## config.mk

```make
export PLATFORM = asap7
export DESIGN_NAME = cbu16_capture_flat
export DESIGN_NICKNAME = d
export VERILOG_FILES = /design/src/rtl/cbu16_capture_pkg.sv /design/src/rtl/cbu16_capture_if.sv /design/src/rtl/cbu16_capture_sync.sv /design/src/rtl/cbu16_capture.sv /design/src/flat_wrapper.sv
export SDC_FILE = /design/constraint.sdc
export NUM_CORES = 1
export LEC_CHECK = 0
export BUFFER_PORTS_ARGS = -buffer_cell BUFx4_ASAP7_75t_R
export CELL_PAD_IN_SITES_DETAIL_PLACEMENT = 1
export CELL_PAD_IN_SITES_GLOBAL_PLACEMENT = 1
export CORE_ASPECT_RATIO = 0.9
export CORE_UTILIZATION = 24
export CORNER = WC
export CTS_BUF_LIST = BUFx16f_ASAP7_75t_R
export DETAILED_ROUTE_END_ITERATION = 8
export GPL_TIMING_DRIVEN = 0
export HOLD_SLACK_MARGIN = 10.0
export PLACE_DENSITY_LB_ADDON = 0.1
export SLEW_MARGIN = 20
export SYNTH_ARGS = -nofsm -noshare
export SYNTH_HDL_FRONTEND = slang
export SYNTH_SLANG_ARGS = --single-unit
```

## constraint.sdc

```tcl
# times in ps, capacitances in fF
create_clock -name clk -period 880 [get_ports clk]
set_input_delay 176 -clock clk [delete_from_list [all_inputs] [get_ports clk]]
set_output_delay 176 -clock clk [all_outputs]
set_load 5 [all_outputs]
```

## src/rtl/cbu16_capture_pkg.sv

```systemverilog
// Shared definitions for the cbu16 capture/compare unit: edge-select encoding
// and default data width / buffer depth.
package cbu16_capture_pkg;

  localparam int unsigned CBU_WIDTH = 16;
  localparam int unsigned CBU_DEPTH = 2;

  typedef enum logic [1:0] {
    EDGE_NONE = 2'b00,
    EDGE_RISE = 2'b01,
    EDGE_FALL = 2'b10,
    EDGE_BOTH = 2'b11
  } edge_sel_e;

endpackage

```

## src/rtl/cbu16_capture_if.sv

```systemverilog
// Capture-buffer drain channel (valid/ready).
//   data  : head-of-buffer captured count
//   valid : buffer non-empty
//   ready : consumer accepts head when valid & ready
interface cbu16_capture_if #(
  parameter int unsigned WIDTH = cbu16_capture_pkg::CBU_WIDTH
);
  logic [WIDTH-1:0] data;
  logic             valid;
  logic             ready;

  modport master (output data, output valid, input ready);
  modport slave  (input data, input valid, output ready);
endinterface

```

## src/rtl/cbu16_capture_sync.sv

```systemverilog
// Event front end: synchronises cap_in_i, detects edges selected by
// edge_sel_i and holds events off until the synchroniser has flushed after
// reset.
//   clk, rst_n  : clock, async active-low reset
//   cap_in_i    : asynchronous event input
//   edge_sel_i  : none / rising / falling / both
//   evt_c_o     : one-cycle event strobe (combinational from flops)
module cbu16_capture_sync
  import cbu16_capture_pkg::*;
#(
  parameter int unsigned SYNC_STAGES = 2
) (
  input  logic       clk,
  input  logic       rst_n,
  input  logic       cap_in_i,
  input  logic [1:0] edge_sel_i,
  output logic       evt_c_o
);

  localparam int unsigned ARM_CYCLES = SYNC_STAGES + 1;
  localparam int unsigned ARM_W      = $clog2(ARM_CYCLES + 1);

  logic [SYNC_STAGES-1:0] sync_q;
  logic                   prev_q;
  logic [ARM_W-1:0]       arm_cnt_q;
  logic                   armed_c;
  logic                   rise_c;
  logic                   fall_c;

  // Armed once ARM_CYCLES edges have passed since reset release, so a level
  // already high at reset never looks like an edge.
  assign armed_c = (arm_cnt_q == ARM_W'(ARM_CYCLES));

  always_ff @(posedge clk or negedge rst_n) begin
    if (!rst_n) begin
      sync_q    <= '0;
      prev_q    <= 1'b0;
      arm_cnt_q <= '0;
    end else begin
      sync_q <= {sync_q[SYNC_STAGES-2:0], cap_in_i};
      prev_q <= sync_q[SYNC_STAGES-1];
      if (!armed_c) arm_cnt_q <= arm_cnt_q + ARM_W'(1);
    end
  end

  assign rise_c =  sync_q[SYNC_STAGES-1] & ~prev_q;
  assign fall_c = ~sync_q[SYNC_STAGES-1] &  prev_q;

  // Edge qualify
  always_comb begin
    evt_c_o = 1'b0;
    unique case (edge_sel_i)
      EDGE_RISE: evt_c_o = rise_c;
      EDGE_FALL: evt_c_o = fall_c;
      EDGE_BOTH: evt_c_o = rise_c | fall_c;
      default:   evt_c_o = 1'b0;
    endcase
    evt_c_o = evt_c_o & armed_c;
  end

endmodule

```

## src/rtl/cbu16_capture.sv

```systemverilog
// Input-capture / compare unit time-stamping events against a free-running
// count. Captures go into a 2-entry buffer drained over cap_if; a compare
// pulse fires on the rising edge of (cmp_en_i & cnt_i == cmp_val_i).
//   clk, rst_n   : clock, async active-low reset
//   cnt_i        : counter value
//   cap_in_i     : asynchronous event input
//   edge_sel_i   : event edge select
//   cap_if       : captured-count drain channel (master)
//   ovr_o        : sticky overflow, event lost with buffer full
//   ovr_clr_i    : synchronous clear of ovr_o (set wins)
//   cmp_val_i    : compare value
//   cmp_en_i     : compare enable
//   cmp_match_o  : one-cycle match pulse
module cbu16_capture
  import cbu16_capture_pkg::*;
#(
  parameter int unsigned WIDTH       = CBU_WIDTH,
  parameter int unsigned SYNC_STAGES = 2
) (
  input  logic                    clk,
  input  logic                    rst_n,
  input  logic [WIDTH-1:0]        cnt_i,
  input  logic                    cap_in_i,
  input  logic [1:0]              edge_sel_i,
  cbu16_capture_if.master         cap_if,
  output logic                    ovr_o,
  input  logic                    ovr_clr_i,
  input  logic [WIDTH-1:0]        cmp_val_i,
  input  logic                    cmp_en_i,
  output logic                    cmp_match_o
);

  localparam int unsigned CNT_W = $clog2(CBU_DEPTH + 1);

  logic             evt_c;
  logic             pop_c;
  logic             full_c;
  logic             match_c;

  logic [WIDTH-1:0] head_q, head_d;
  logic [WIDTH-1:0] tail_q, tail_d;
  logic [CNT_W-1:0] count_q, count_d;
  logic             valid_q, valid_d;
  logic             ovr_q, ovr_d;
  logic             match_prev_q;
  logic             cmp_match_q, cmp_match_d;

  cbu16_capture_sync #(
    .SYNC_STAGES (SYNC_STAGES)
  ) u_sync (
    .clk        (clk),
    .rst_n      (rst_n),
    .cap_in_i   (cap_in_i),
    .edge_sel_i (edge_sel_i),
    .evt_c_o    (evt_c)
  );

  assign pop_c   = valid_q & cap_if.ready;
  assign full_c  = (count_q == CNT_W'(CBU_DEPTH));
  assign match_c = cmp_en_i & (cnt_i == cmp_val_i);

  // Buffer kept as a shift pair so the head is always a flop
  always_comb begin
    head_d  = head_q;
    tail_d  = tail_q;
    count_d = count_q;
    if (pop_c && evt_c) begin
      if (count_q == CNT_W'(1)) begin
        head_d = cnt_i;
      end else begin
        head_d = tail_q;
        tail_d = cnt_i;
      end
    end else if (pop_c) begin
      head_d  = tail_q;
      count_d = count_q - CNT_W'(1);
    end else if (evt_c && !full_c) begin
      if (count_q == '0) head_d = cnt_i;
      else               tail_d = cnt_i;
      count_d = count_q + CNT_W'(1);
    end
    valid_d     = (count_d != '0);
    ovr_d       = (evt_c & full_c & ~pop_c) | (ovr_q & ~ovr_clr_i);
    cmp_match_d = match_c & ~match_prev_q;
  end

  always_ff @(posedge clk or negedge rst_n) begin
    if (!rst_n) begin
      head_q       <= '0;
      tail_q       <= '0;
      count_q      <= '0;
      valid_q      <= 1'b0;
      ovr_q        <= 1'b0;
      match_prev_q <= 1'b0;
      cmp_match_q  <= 1'b0;
    end else begin
      head_q       <= head_d;
      tail_q       <= tail_d;
      count_q      <= count_d;
      valid_q      <= valid_d;
      ovr_q        <= ovr_d;
      match_prev_q <= match_c;
      cmp_match_q  <= cmp_match_d;
    end
  end

  assign cap_if.data  = head_q;
  assign cap_if.valid = valid_q;
  assign ovr_o        = ovr_q;
  assign cmp_match_o  = cmp_match_q;

endmodule

```

## src/flat_wrapper.sv

```systemverilog
// flat-port wrapper written by rule: the top's interface ports become plain ports
module cbu16_capture_flat import cbu16_capture_pkg::*;
#(
  parameter int unsigned WIDTH       = CBU_WIDTH,
  parameter int unsigned SYNC_STAGES = 2
)
  (clk, rst_n, cnt_i, cap_in_i, edge_sel_i, ovr_o, ovr_clr_i, cmp_val_i, cmp_en_i, cmp_match_o, cap_if_data, cap_if_valid, cap_if_ready);
  cbu16_capture_if #(.WIDTH(WIDTH)) cap_if_i ();
  input  logic clk;
  input  logic rst_n;
  input  logic [WIDTH-1:0] cnt_i;
  input  logic cap_in_i;
  input  logic [1:0] edge_sel_i;
  output logic ovr_o;
  input  logic ovr_clr_i;
  input  logic [WIDTH-1:0] cmp_val_i;
  input  logic cmp_en_i;
  output logic cmp_match_o;
  output wire logic [$bits(cap_if_i.data)-1:0] cap_if_data;
  output wire logic [$bits(cap_if_i.valid)-1:0] cap_if_valid;
  input wire logic [$bits(cap_if_i.ready)-1:0] cap_if_ready;
  assign cap_if_data = cap_if_i.data;
  assign cap_if_valid = cap_if_i.valid;
  assign cap_if_i.ready = cap_if_ready;
  cbu16_capture #(.WIDTH(WIDTH), .SYNC_STAGES(SYNC_STAGES)) u_core (.clk(clk), .rst_n(rst_n), .cnt_i(cnt_i), .cap_in_i(cap_in_i), .edge_sel_i(edge_sel_i), .cap_if(cap_if_i), .ovr_o(ovr_o), .ovr_clr_i(ovr_clr_i), .cmp_val_i(cmp_val_i), .cmp_en_i(cmp_en_i), .cmp_match_o(cmp_match_o));
endmodule
```

==> flow_metrics.py, run 1 <==
metrics = {
    "power_and_ir_drop": {
        "swShare_pct": 34.8,
        "power-per-cell-area_mw_per_mm2": 5460,
        "cellInternalPower_w": 0.000163,
        "leakage_nw": 431,
        "clockPowerShare_pct": 19.4,
        "power.net_switching_w": 0.0000873,
        "max-vdd-ir-drop_mv": 1.05,
        "comb_power_share_pct": 47.0,
        "seq_power_share_pct": 33.5,
    },
    "die": {
        "core_area_um2": 139,
        "design.die.area_um2": 194,
        "rows": 41,
        "floorplan.initialDensity_pct": 24.6,
        "die_width_um": 14.6,
        "io_pins": 59,
        "fp.dieH_um": 13.3,
    },
    "global_routing": {
        "first_global_vias": 2473,
        "grt_remaining_overflow": 0,
        "grt_util_all_layers_pct": 5.71,
        "grt_max_degree": 44,
        "first_pass_grt_wire_length_mm": 1.36,
    },
    "routing": {
        "detail_route.drc_violations": 0,
        "wl_um": 895,
        "m3RoutedLength_um": 381,
        "wire_length_the_detailed_router_placed_on_m2_um": 412,
        "detail_route.vias_per_cell": 6.30,
        "via_count": 2556,
        "wl_per_cell_um": 2.20,
        "drt.antenna.violating_nets": 0,
        "m4RoutedLength_um": 67,
        "detail_route.first_pass.iterations": 2,
        "dr.first_iter.drc_count": 67,
    },
    "critical_path": {
        "launching_point_of_the_worst_reg2reg_path": "u_core.u_sync.sync_q[1]",
        "worst_setup_path_end_kind": "flip-flop",
        "regToRegSetupSlack_ps": 446,
        "critPathKind": "input port to flip-flop",
        "timing.rr.end": "u_core.cap_if.data[15]",
        "r2r_cells": 6,
        "critPathLaunchType": "input port",
        "critical_path.max_fanout": 10,
        "crit_required_ps": 900,
        "critical_path_arrival_ps": 484,
    },
    "logic_synthesis": {
        "mappedNetlistArea_um2": 34.1,
        "synth_comb_area_leader": "compound AO/OA/AOI/OAI gates",
        "yosys.cell_types.count": 31,
        "synth.top_cells.by_area": "DFFASRHQNx1_ASAP7_75t_R 48%, AO222x2_ASAP7_75t_R 7.2%, XNOR2x2_ASAP7_75t_R 6.1%",
        "synth_xor_xnor_area_share_pct": 6.59,
        "synth-adder-area-share_pct": 0,
        "yosysWarnings": 1,
        "synth_ff_type": "DFFASRHQNx1_ASAP7_75t_R",
        "yosys.area_share.simple_pct": 12.8,
        "post-synth-top-area-fraction_pct": 47.9,
        "postSynthCellCount": 216,
        "synth_compound_gate_area_share_pct": 25.4,
        "synthesis.area_per_instance_um2": 0.158,
        "synth-async-reset-ratio_pct": 100,
        "synth_seq_cells": 43,
        "synth-seq-area-share_pct": 47.9,
        "synthDominantAreaCellType": "DFFASRHQNx1_ASAP7_75t_R",
    },
    "sta": {
        "fin_setup_tns_ps": 0,
        "finalCriticalPeriod_ps": 464,
        "worst-slew-pin-transition_ps": 176,
        "drv_slew": 0,
        "grt_setup_unrepaired": "no",
        "min_period_over_period_pct": 52.7,
        "final-setup-viol-count": 0,
        "final-hold-violation-count": 0,
        "fin_ws_ps": 416,
        "max_freq_mhz": 2160,
        "fin_worst_skew_ps": 3.32,
        "maxSlewHeadroom_pct": 45.0,
    },
    "layout": {
        "most_frequent_cells_in_the_layout": "58 x BUFx4_ASAP7_75t_R, 43 x DFFASRHQNx1_ASAP7_75t_R, 43 x TIEHIx1_ASAP7_75t_R",
        "num-fill-cells": 787,
        "regArea_um2": 16.3,
        "layout.cells.non_filler": 406,
        "finish.net_count": 363,
        "layout.cells.most_common": "BUFx4_ASAP7_75t_R",
        "drive_above_1_share_pct": 40.7,
        "antenna_cells_inserted": 0,
        "finalCoreUtilization_pct": 33.1,
        "multi_input_comb_area_um2": 15.3,
        "flow.area_growth_from_synthesis_pct": 34.9,
    },
    "min_path": {
        "timing.hold.worst.class": "flip-flop to flip-flop",
        "worst_hold_path.endpoint": "u_core.u_sync.sync_q[1]",
        "timing.hold.worst_path_depth": 1,
        "holdCritStartpoint": "u_core.u_sync.sync_q[0]",
    },
    "clock_network": {
        "cts_inserted_buffers": 5,
        "clkSlewWorstSetupHoldPaths_ps": 16,
        "cts_buffer_depth": 2,
        "ctsResizeCount": 0,
        "clock_tree.root_cell": "BUFx16f_ASAP7_75t_R",
        "later_pin_clock_latency_in_the_skew_report_ps": 56,
        "hold_buffers": 0,
        "clock_tree_from_tritoncts": "done",
        "cts_sinks": 43,
        "post-cts-setup-buffers": 0,
        "clock_tree.htree_level_count": 2,
    },
    "flow_run": {
        "maxCapViolCount": 0,
    },
    "outcome": {
        "status": "complete, no violations",
    },
    "placed_design": {
        "place.detailed.instances": 398,
        "pre_cts_slack_ps": 354,
        "detailed_place_hpwl_um": 642,
        "port_buffers": 58,
        "gpl.final_weighted_congestion": 0.528,
    },
}
-- stage by stage --
stage / total power [W] / area, um^2 / hold WS [ps]
finish: 0.000251 / 46.0 / 67.6
floorplan: 0.000171 / 35.9 / 67.2
global route: 0.000261 / 46.0 / 70.1
detailed placement: 0.000204 / 44.2 / 68.2
CTS: 0.000253 / 46.0 / 68.2
global placement: 0.000204 / 44.2 / 69.6
-- power groups by stage --
stage	clock network [W]	registers, W	logic [W]
after floorplan	0	0.0000837	0.0000876
after global placement	0	0.0000848	0.000119
after detailed placement	0	0.0000849	0.000119
after CTS	0.0000498	0.0000843	0.000119
after global routing	0.0000514	0.0000854	0.000124
final	0.0000488	0.0000841	0.000118
-- state kept, by name (all words and copies together), names as in the netlist --
signal / flops
u_core.cmp_match_o: 1
u_core.ovr_o: 1
u_core.u_sync.sync_q: 2
u_core.u_sync.prev_q: 1
u_core.cap_if.valid: 1
u_core.count_q: 2
u_core.match_prev_q: 1
u_core.tail_q: 16
u_core.cap_if.data: 16
u_core.u_sync.arm_cnt_q: 2
-- area by class of cell --
class                      instances  share of cell area (%)
sequential                        43                    35.5
multi-input combinational        129                    33.2
timing repair buffer              58                    12.9
tap                               82                    5.20
tie                               43                    4.09
clock buffer                       5                    3.49
inverter                          34                    3.30
buffer                             9                    2.00
clock inverter                     3                   0.317
-- logic make-up (layout without fill, tap and decap cells) --
family / Yosys count / after routing
xor+xnor: 14 / 14
other cells: 1 / 43
buf+inv: 43 / 109
simple gates: 44 / 44
flops: 43 / 43
compound gates: 71 / 71
-- synth_stat cells, drive strengths merged, types with 2 or more instances --
library cell / instances
DFFASRHQN: 43
NOR2: 2
AO22: 2
AO21: 16
INV: 34
NOR3: 2
OA21: 18
OA211: 3
XNOR2: 13
AND4: 7
BUF: 9
AO222: 14
AND3: 4
AOI21: 13
NAND2: 22
AND2: 3
-- worst max-delay path, stage by stage --
cell and delay [ps]:
BUFx4_ASAP7_75t_R 28, NAND2x1_ASAP7_75t_R 18, OAI22x1_ASAP7_75t_R 88, BUFx6f_ASAP7_75t_R 67
AND4x1_ASAP7_75t_R 53, NOR3x1_ASAP7_75t_R 27, AOI211x1_ASAP7_75t_R 24
-- worst max path at each step --
| stage | startpoint | endpoint | slack (ps) | cells after the start |
|---|---|---|---|---|
| after global placement | edge_sel_i[0] | u_core.count_q[0] | 353 | 7 |
| after floorplan | edge_sel_i[0] | u_core.tail_q[1] | 423 | 6 |
| after global routing | edge_sel_i[0] | u_core.count_q[0] | 403 | 7 |
| after detailed placement | edge_sel_i[0] | u_core.count_q[0] | 354 | 7 |
| final | edge_sel_i[0] | u_core.count_q[0] | 416 | 7 |
| after CTS | edge_sel_i[0] | u_core.count_q[0] | 414 | 7 |
-- per-layer routing --
layer	share of wire [%]	GRT usage, %
M7	0	0
M6	0	0
M5	3.7	1.68
M4	7.5	2.17
M3	43	10.0
M2	46	14.3
No activity file was read; power rests on OpenSTA's default activity.
==> inputs of run 2 (changes only) <==
- clock period: 880 -> 420 ps (I/O delays scaled with it)
==> flow_metrics.py, run 2 (synthesized netlist as in run 1, its figures left out) <==
metrics = {
    "outcome": {
        "status": "complete, no violations",
    },
    "layout": {
        "layout.cells.non_filler": 417,
        "finish.net_count": 374,
        "flow.area_growth_from_synthesis_pct": 38.0,
        "antenna_cells_inserted": 0,
        "layout.cells.most_common": "BUFx4_ASAP7_75t_R",
        "finalInstanceArea_um2": 47.0,
        "most_frequent_cells_in_the_layout": "58 x BUFx4_ASAP7_75t_R, 43 x DFFASRHQNx1_ASAP7_75t_R, 43 x TIEHIx1_ASAP7_75t_R",
        "drive_above_1_share_pct": 43.3,
    },
    "routing": {
        "detail_route.vias_per_cell": 6.16,
        "dr.first_iter.drc_count": 76,
        "detail_route.first_pass.iterations": 3,
        "wl_per_cell_um": 2.15,
        "drt.antenna.violating_nets": 0,
        "detail_route.drc_violations": 0,
        "via_count": 2569,
        "wl_um": 895,
    },
    "clock_network": {
        "clkSlewWorstSetupHoldPaths_ps": 16,
        "clock_tree.root_cell": "BUFx16f_ASAP7_75t_R",
        "clock_tree.htree_level_count": 2,
        "later_pin_clock_latency_in_the_skew_report_ps": 56,
        "clock_tree_from_tritoncts": "done",
        "cts_inserted_buffers": 5,
        "cts_sinks": 43,
        "cts_buffer_depth": 2,
    },
    "power_and_ir_drop": {
        "leakage_nw": 452,
        "swShare_pct": 34.7,
        "seq_power_share_pct": 33.3,
        "power.net_switching_w": 0.000184,
        "clockPowerShare_pct": 19.3,
        "power-per-cell-area_mw_per_mm2": 11300,
        "comb_power_share_pct": 47.5,
        "max-vdd-ir-drop_mv": 2.20,
        "cellInternalPower_w": 0.000346,
        "total_power_w": 0.000530,
    },
    "die": {
        "floorplan.initialDensity_pct": 24.6,
        "rows": 41,
        "core_area_um2": 139,
        "io_pins": 59,
        "die_width_um": 14.6,
        "fp.dieH_um": 13.3,
        "design.die.area_um2": 194,
    },
    "sta": {
        "max_freq_mhz": 2470,
        "final-hold-violation-count": 0,
        "fin_ws_ps": 15.3,
        "maxSlewHeadroom_pct": 45.6,
        "hold-worst-slack_ps": 41.5,
        "grt_setup_unrepaired": "no",
        "drv_slew": 0,
        "worst-slew-pin-transition_ps": 174,
        "final-setup-viol-count": 0,
        "min_period_over_period_pct": 96.4,
        "fin_worst_skew_ps": 3.27,
        "finalCriticalPeriod_ps": 405,
    },
    "critical_path": {
        "critical_path_arrival_ps": 428,
        "critPathLaunchType": "flip-flop",
        "launching_point_of_the_worst_reg2reg_path": "u_core.u_sync.sync_q[1]",
        "critical_path.max_fanout": 10,
        "regToRegSetupSlack_ps": 15,
        "timing.rr.end": "u_core.tail_q[7]",
        "critPathKind": "flip-flop to flip-flop",
        "crit_required_ps": 444,
        "worst_setup_path_end_kind": "flip-flop",
        "r2r_cells": 6,
    },
    "placed_design": {
        "detailed_place_hpwl_um": 642,
        "place.detailed.instances": 398,
        "gpl.final_weighted_congestion": 0.528,
        "dpl-instance-area_um2": 44.2,
        "port_buffers": 58,
        "pre_cts_slack_ps": -14.5,
    },
    "global_routing": {
        "first_global_vias": 2494,
        "first_pass_grt_wire_length_mm": 1.37,
        "grt_util_all_layers_pct": 5.73,
        "grt_max_degree": 44,
        "grt_remaining_overflow": 0,
    },
    "flow_run": {
        "maxCapViolCount": 0,
    },
    "min_path": {
        "holdCritStartpoint": "cap_in_i",
        "timing.hold.worst_path_depth": 1,
        "timing.hold.worst.class": "input port to flip-flop",
        "worst_hold_path.endpoint": "u_core.u_sync.sync_q[0]",
    },
}
## run 2: repair_timing
item,4_1_cts,5_1_grt
endpoints found under the hold margin,0,0
pin swaps,1,2
gates resized for setup,3,6
hold buffers,0,0
setup endpoints to repair,27,25
setup buffers,6,5
## run 2: layout make-up
cell class | instances | area (um^2)
Inverter | 34 | 1.53
Tie cell | 43 | 1.88
Clock inverter | 3 | 0.146
Tap cell | 82 | 2.39
Fill cell | 792 | 91.7
Buffer | 9 | 1.05
Timing Repair Buffer | 69 | 6.74
Sequential cell | 43 | 16.3
Clock buffer | 5 | 1.60
Multi-Input combinational cell | 129 | 15.4
## run 2: routing by layer
layer	up-vias	wire length, um	track usage (%)
M4	36	65	2.17
M2	1468	413	14.5
M6	0	0	0
M5	0	33	1.68
M7	-	0	0
M3	117	383	10.0
M1	948	-	-
## run 2: how the worst max path moves through the flow
stage	depth (start not counted)	endpoint	slack (ps)	start
2_1_floorplan	6	u_core.tail_q[1]	29	u_core.u_sync.sync_q[1]
3_3_place_gp	7	u_core.count_q[0]	-15	edge_sel_i[0]
3_5_place_dp	7	u_core.count_q[0]	-14	edge_sel_i[0]
4_1_cts	5	u_core.cap_if.data[14]	0.8	u_core.u_sync.arm_cnt_q[0]
5_1_grt	6	u_core.tail_q[7]	3	u_core.count_q[0]
6_report	6	u_core.tail_q[7]	15	u_core.u_sync.sync_q[1]
## run 2: stage by stage
| stage | setup TNS [ps] | util (%) |
|---|---|---|
| 2_1_floorplan | 0 | - |
| 3_3_place_gp | -116 | 31.9 |
| 3_5_place_dp | -160 | 31.9 |
| 4_1_cts | 0 | 33.5 |
| 5_1_grt | 0 | 33.9 |
| 6_report | 0 | 33.9 |
## run 2: power groups by stage
stage | Sequential (W) | Clock [W] | Combinational, W
after floorplan | 0.000175 | 0 | 0.000183
after global placement | 0.000177 | 0 | 0.000249
after detailed placement | 0.000178 | 0 | 0.000249
after CTS | 0.000177 | 0.000104 | 0.000251
after global routing | 0.000179 | 0.000108 | 0.000264
final | 0.000176 | 0.000102 | 0.000251
## run 2: critical path, cell delays in order (launching register included)
cell                     delay (ps)
DFFASRHQNx1_ASAP7_75t_R         104
NAND2x2_ASAP7_75t_R              22
OA22x2_ASAP7_75t_R               52
OR4x1_ASAP7_75t_R                82
BUFx4f_ASAP7_75t_R               53
NAND2x1_ASAP7_75t_R              22
OA21x2_ASAP7_75t_R               34
==> inputs of run 3 (changes only) <==
- clock period: 420 -> 350 ps (I/O delays scaled with it)
==> flow_metrics.py, run 3 (synthesized netlist as in run 1, its figures left out) <==
metrics = {
    "power_and_ir_drop": {
        "clockPowerShare_pct": 18.8,
        "swShare_pct": 34.9,
        "total_power_w": 0.000665,
        "cellInternalPower_w": 0.000432,
        "power-per-cell-area_mw_per_mm2": 13400,
        "power.net_switching_w": 0.000232,
        "max-vdd-ir-drop_mv": 3.12,
        "seq_power_share_pct": 32.6,
        "comb_power_share_pct": 48.6,
        "leakage_nw": 509,
    },
    "critical_path": {
        "critical_path.max_fanout": 6,
        "regToRegSetupSlack_ps": -49,
        "crit_required_ps": 374,
        "worst_setup_path_end_kind": "flip-flop",
        "r2r_cells": 6,
        "cp-startpoint": "u_core.u_sync.sync_q[1]",
        "setup.worst_path.end": "u_core.tail_q[11]",
        "critPathKind": "flip-flop to flip-flop",
        "critical_path_arrival_ps": 423,
        "critPathLaunchType": "flip-flop",
        "timing.rr.end": "u_core.tail_q[11]",
        "launching_point_of_the_worst_reg2reg_path": "u_core.u_sync.sync_q[1]",
    },
    "sta": {
        "worst-slew-pin-transition_ps": 173,
        "hold-worst-slack_ps": 26.9,
        "max_freq_mhz": 2510,
        "fin_setup_tns_ps": -1380,
        "grt_setup_unrepaired": "yes",
        "fin_ws_ps": -48.5,
        "finalCriticalPeriod_ps": 399,
        "maxSlewHeadroom_pct": 46.0,
        "final-hold-violation-count": 0,
        "fin_worst_skew_ps": 3.41,
        "drv_slew": 0,
        "final-setup-viol-count": 36,
        "min_period_over_period_pct": 114,
    },
    "layout": {
        "most_frequent_cells_in_the_layout": "58 x BUFx4_ASAP7_75t_R, 43 x DFFASRHQNx1_ASAP7_75t_R, 43 x TIEHIx1_ASAP7_75t_R",
        "finalCoreUtilization_pct": 35.7,
        "layout.cells.most_common": "BUFx4_ASAP7_75t_R",
        "drive_above_1_share_pct": 49.9,
        "layout.cells.non_filler": 431,
        "finish.net_count": 388,
        "antenna_cells_inserted": 0,
        "flow.area_growth_from_synthesis_pct": 45.5,
    },
    "clock_network": {
        "cts_buffer_depth": 2,
        "hold_buffers": 0,
        "clkSlewWorstSetupHoldPaths_ps": 16,
        "cts_sinks": 43,
        "clock_tree.root_cell": "BUFx16f_ASAP7_75t_R",
        "later_pin_clock_latency_in_the_skew_report_ps": 57,
        "clock_tree.htree_level_count": 2,
        "cts_inserted_buffers": 5,
        "clock_tree_from_tritoncts": "done",
    },
    "outcome": {
        "status": "finished with violations",
        "violations": "setup timing",
    },
    "flow_run": {
        "maxCapViolCount": 0,
    },
    "routing": {
        "via_count": 2657,
        "detail_route.drc_violations": 0,
        "m4RoutedLength_um": 64,
        "routed.top_layer": "M5",
        "wl_um": 901,
        "drt.antenna.violating_nets": 0,
        "wire_length_the_detailed_router_placed_on_m2_um": 405,
        "detail_route.vias_per_cell": 6.16,
        "dr.first_iter.drc_count": 78,
        "m3RoutedLength_um": 398,
        "wl_per_cell_um": 2.09,
        "detail_route.first_pass.iterations": 3,
    },
    "die": {
        "fp.dieH_um": 13.3,
        "design.die.area_um2": 194,
        "io_pins": 59,
        "floorplan.initialDensity_pct": 24.6,
        "rows": 41,
        "die_width_um": 14.6,
        "core_area_um2": 139,
    },
    "global_routing": {
        "grt_max_degree": 44,
        "grt_util_all_layers_pct": 5.81,
        "first_pass_grt_wire_length_mm": 1.38,
        "first_global_vias": 2571,
        "grt_remaining_overflow": 0,
    },
    "placed_design": {
        "gpl.final_weighted_congestion": 0.519,
        "port_buffers": 58,
        "detailed_place_hpwl_um": 628,
        "place.detailed.instances": 398,
    },
    "min_path": {
        "timing.hold.worst.class": "input port to flip-flop",
    },
}
run 3: cell count changes in the layout (fill, tap and decap cells not counted), moves of 6 or more:
cell / change
NAND2x1_ASAP7_75t_R: -12
BUFx3_ASAP7_75t_R: +6
BUFx6f_ASAP7_75t_R: +8
NAND2x2_ASAP7_75t_R: +12
run 3: through the flow:
stage	worst slack (ps)	area [um^2]
2_1_floorplan	-40.5	36.0
3_3_place_gp	-83.1	44.3
3_5_place_dp	-83.3	44.3
4_1_cts	-52.3	48.3
5_1_grt	-61.1	49.6
6_report	-48.5	49.6
run 3: area by class of cell:
class	count	area, um^2
sequential	43	16.3
buffer	9	1.14
clock buffer	5	1.60
clock inverter	3	0.190
multi-input combinational	129	16.2
fill	806	89.1
timing repair buffer	83	8.30
tie	43	1.88
tap	82	2.39
inverter	34	1.52
run 3: layer usage:
layer	up-vias	GRT usage, %
M7	-	0
M6	0	0
M5	0	1.77
M4	34	1.95
M3	126	10.2
M2	1521	14.8
M1	976	-
run 3: worst max-delay path, cell delays in order (launching register included):
cell and delay, ps:
DFFASRHQNx1_ASAP7_75t_R 110, NAND2x2_ASAP7_75t_R 24, OA22x2_ASAP7_75t_R 45, OR4x2_ASAP7_75t_R 85
BUFx6f_ASAP7_75t_R 48, NAND2x2_ASAP7_75t_R 17, OA21x2_ASAP7_75t_R 34
run 3: worst min path at each step:
stage	cells past startpoint	end	start	slack (ps)
floorplan	0	u_core.cap_if.data[0]	rst_n	42
global placement	1	u_core.u_sync.sync_q[1]	u_core.u_sync.sync_q[0]	69
detailed placement	1	u_core.u_sync.sync_q[1]	u_core.u_sync.sync_q[0]	69
CTS	1	u_core.u_sync.sync_q[0]	cap_in_i	26
global route	1	u_core.u_sync.sync_q[0]	cap_in_i	25
finish	1	u_core.u_sync.sync_q[0]	cap_in_i	27
run 3: timing repair:
| item | in CTS | in global routing |
|---|---|---|
| setup buffers | 19 | 3 |
| setup endpoints to repair | 36 | 36 |
| gates resized for setup | 19 | 19 |
| gates cloned | 1 | 2 |
| pin swaps | 10 | 4 |
run 3: power groups by stage:
stage | logic, W | registers, W | clock network (W)
floorplan | 0.000221 | 0.000210 | 0
global placement | 0.000299 | 0.000213 | 0
detailed placement | 0.000298 | 0.000214 | 0
CTS | 0.000317 | 0.000214 | 0.000128
global route | 0.000339 | 0.000221 | 0.000131
finish | 0.000323 | 0.000217 | 0.000125
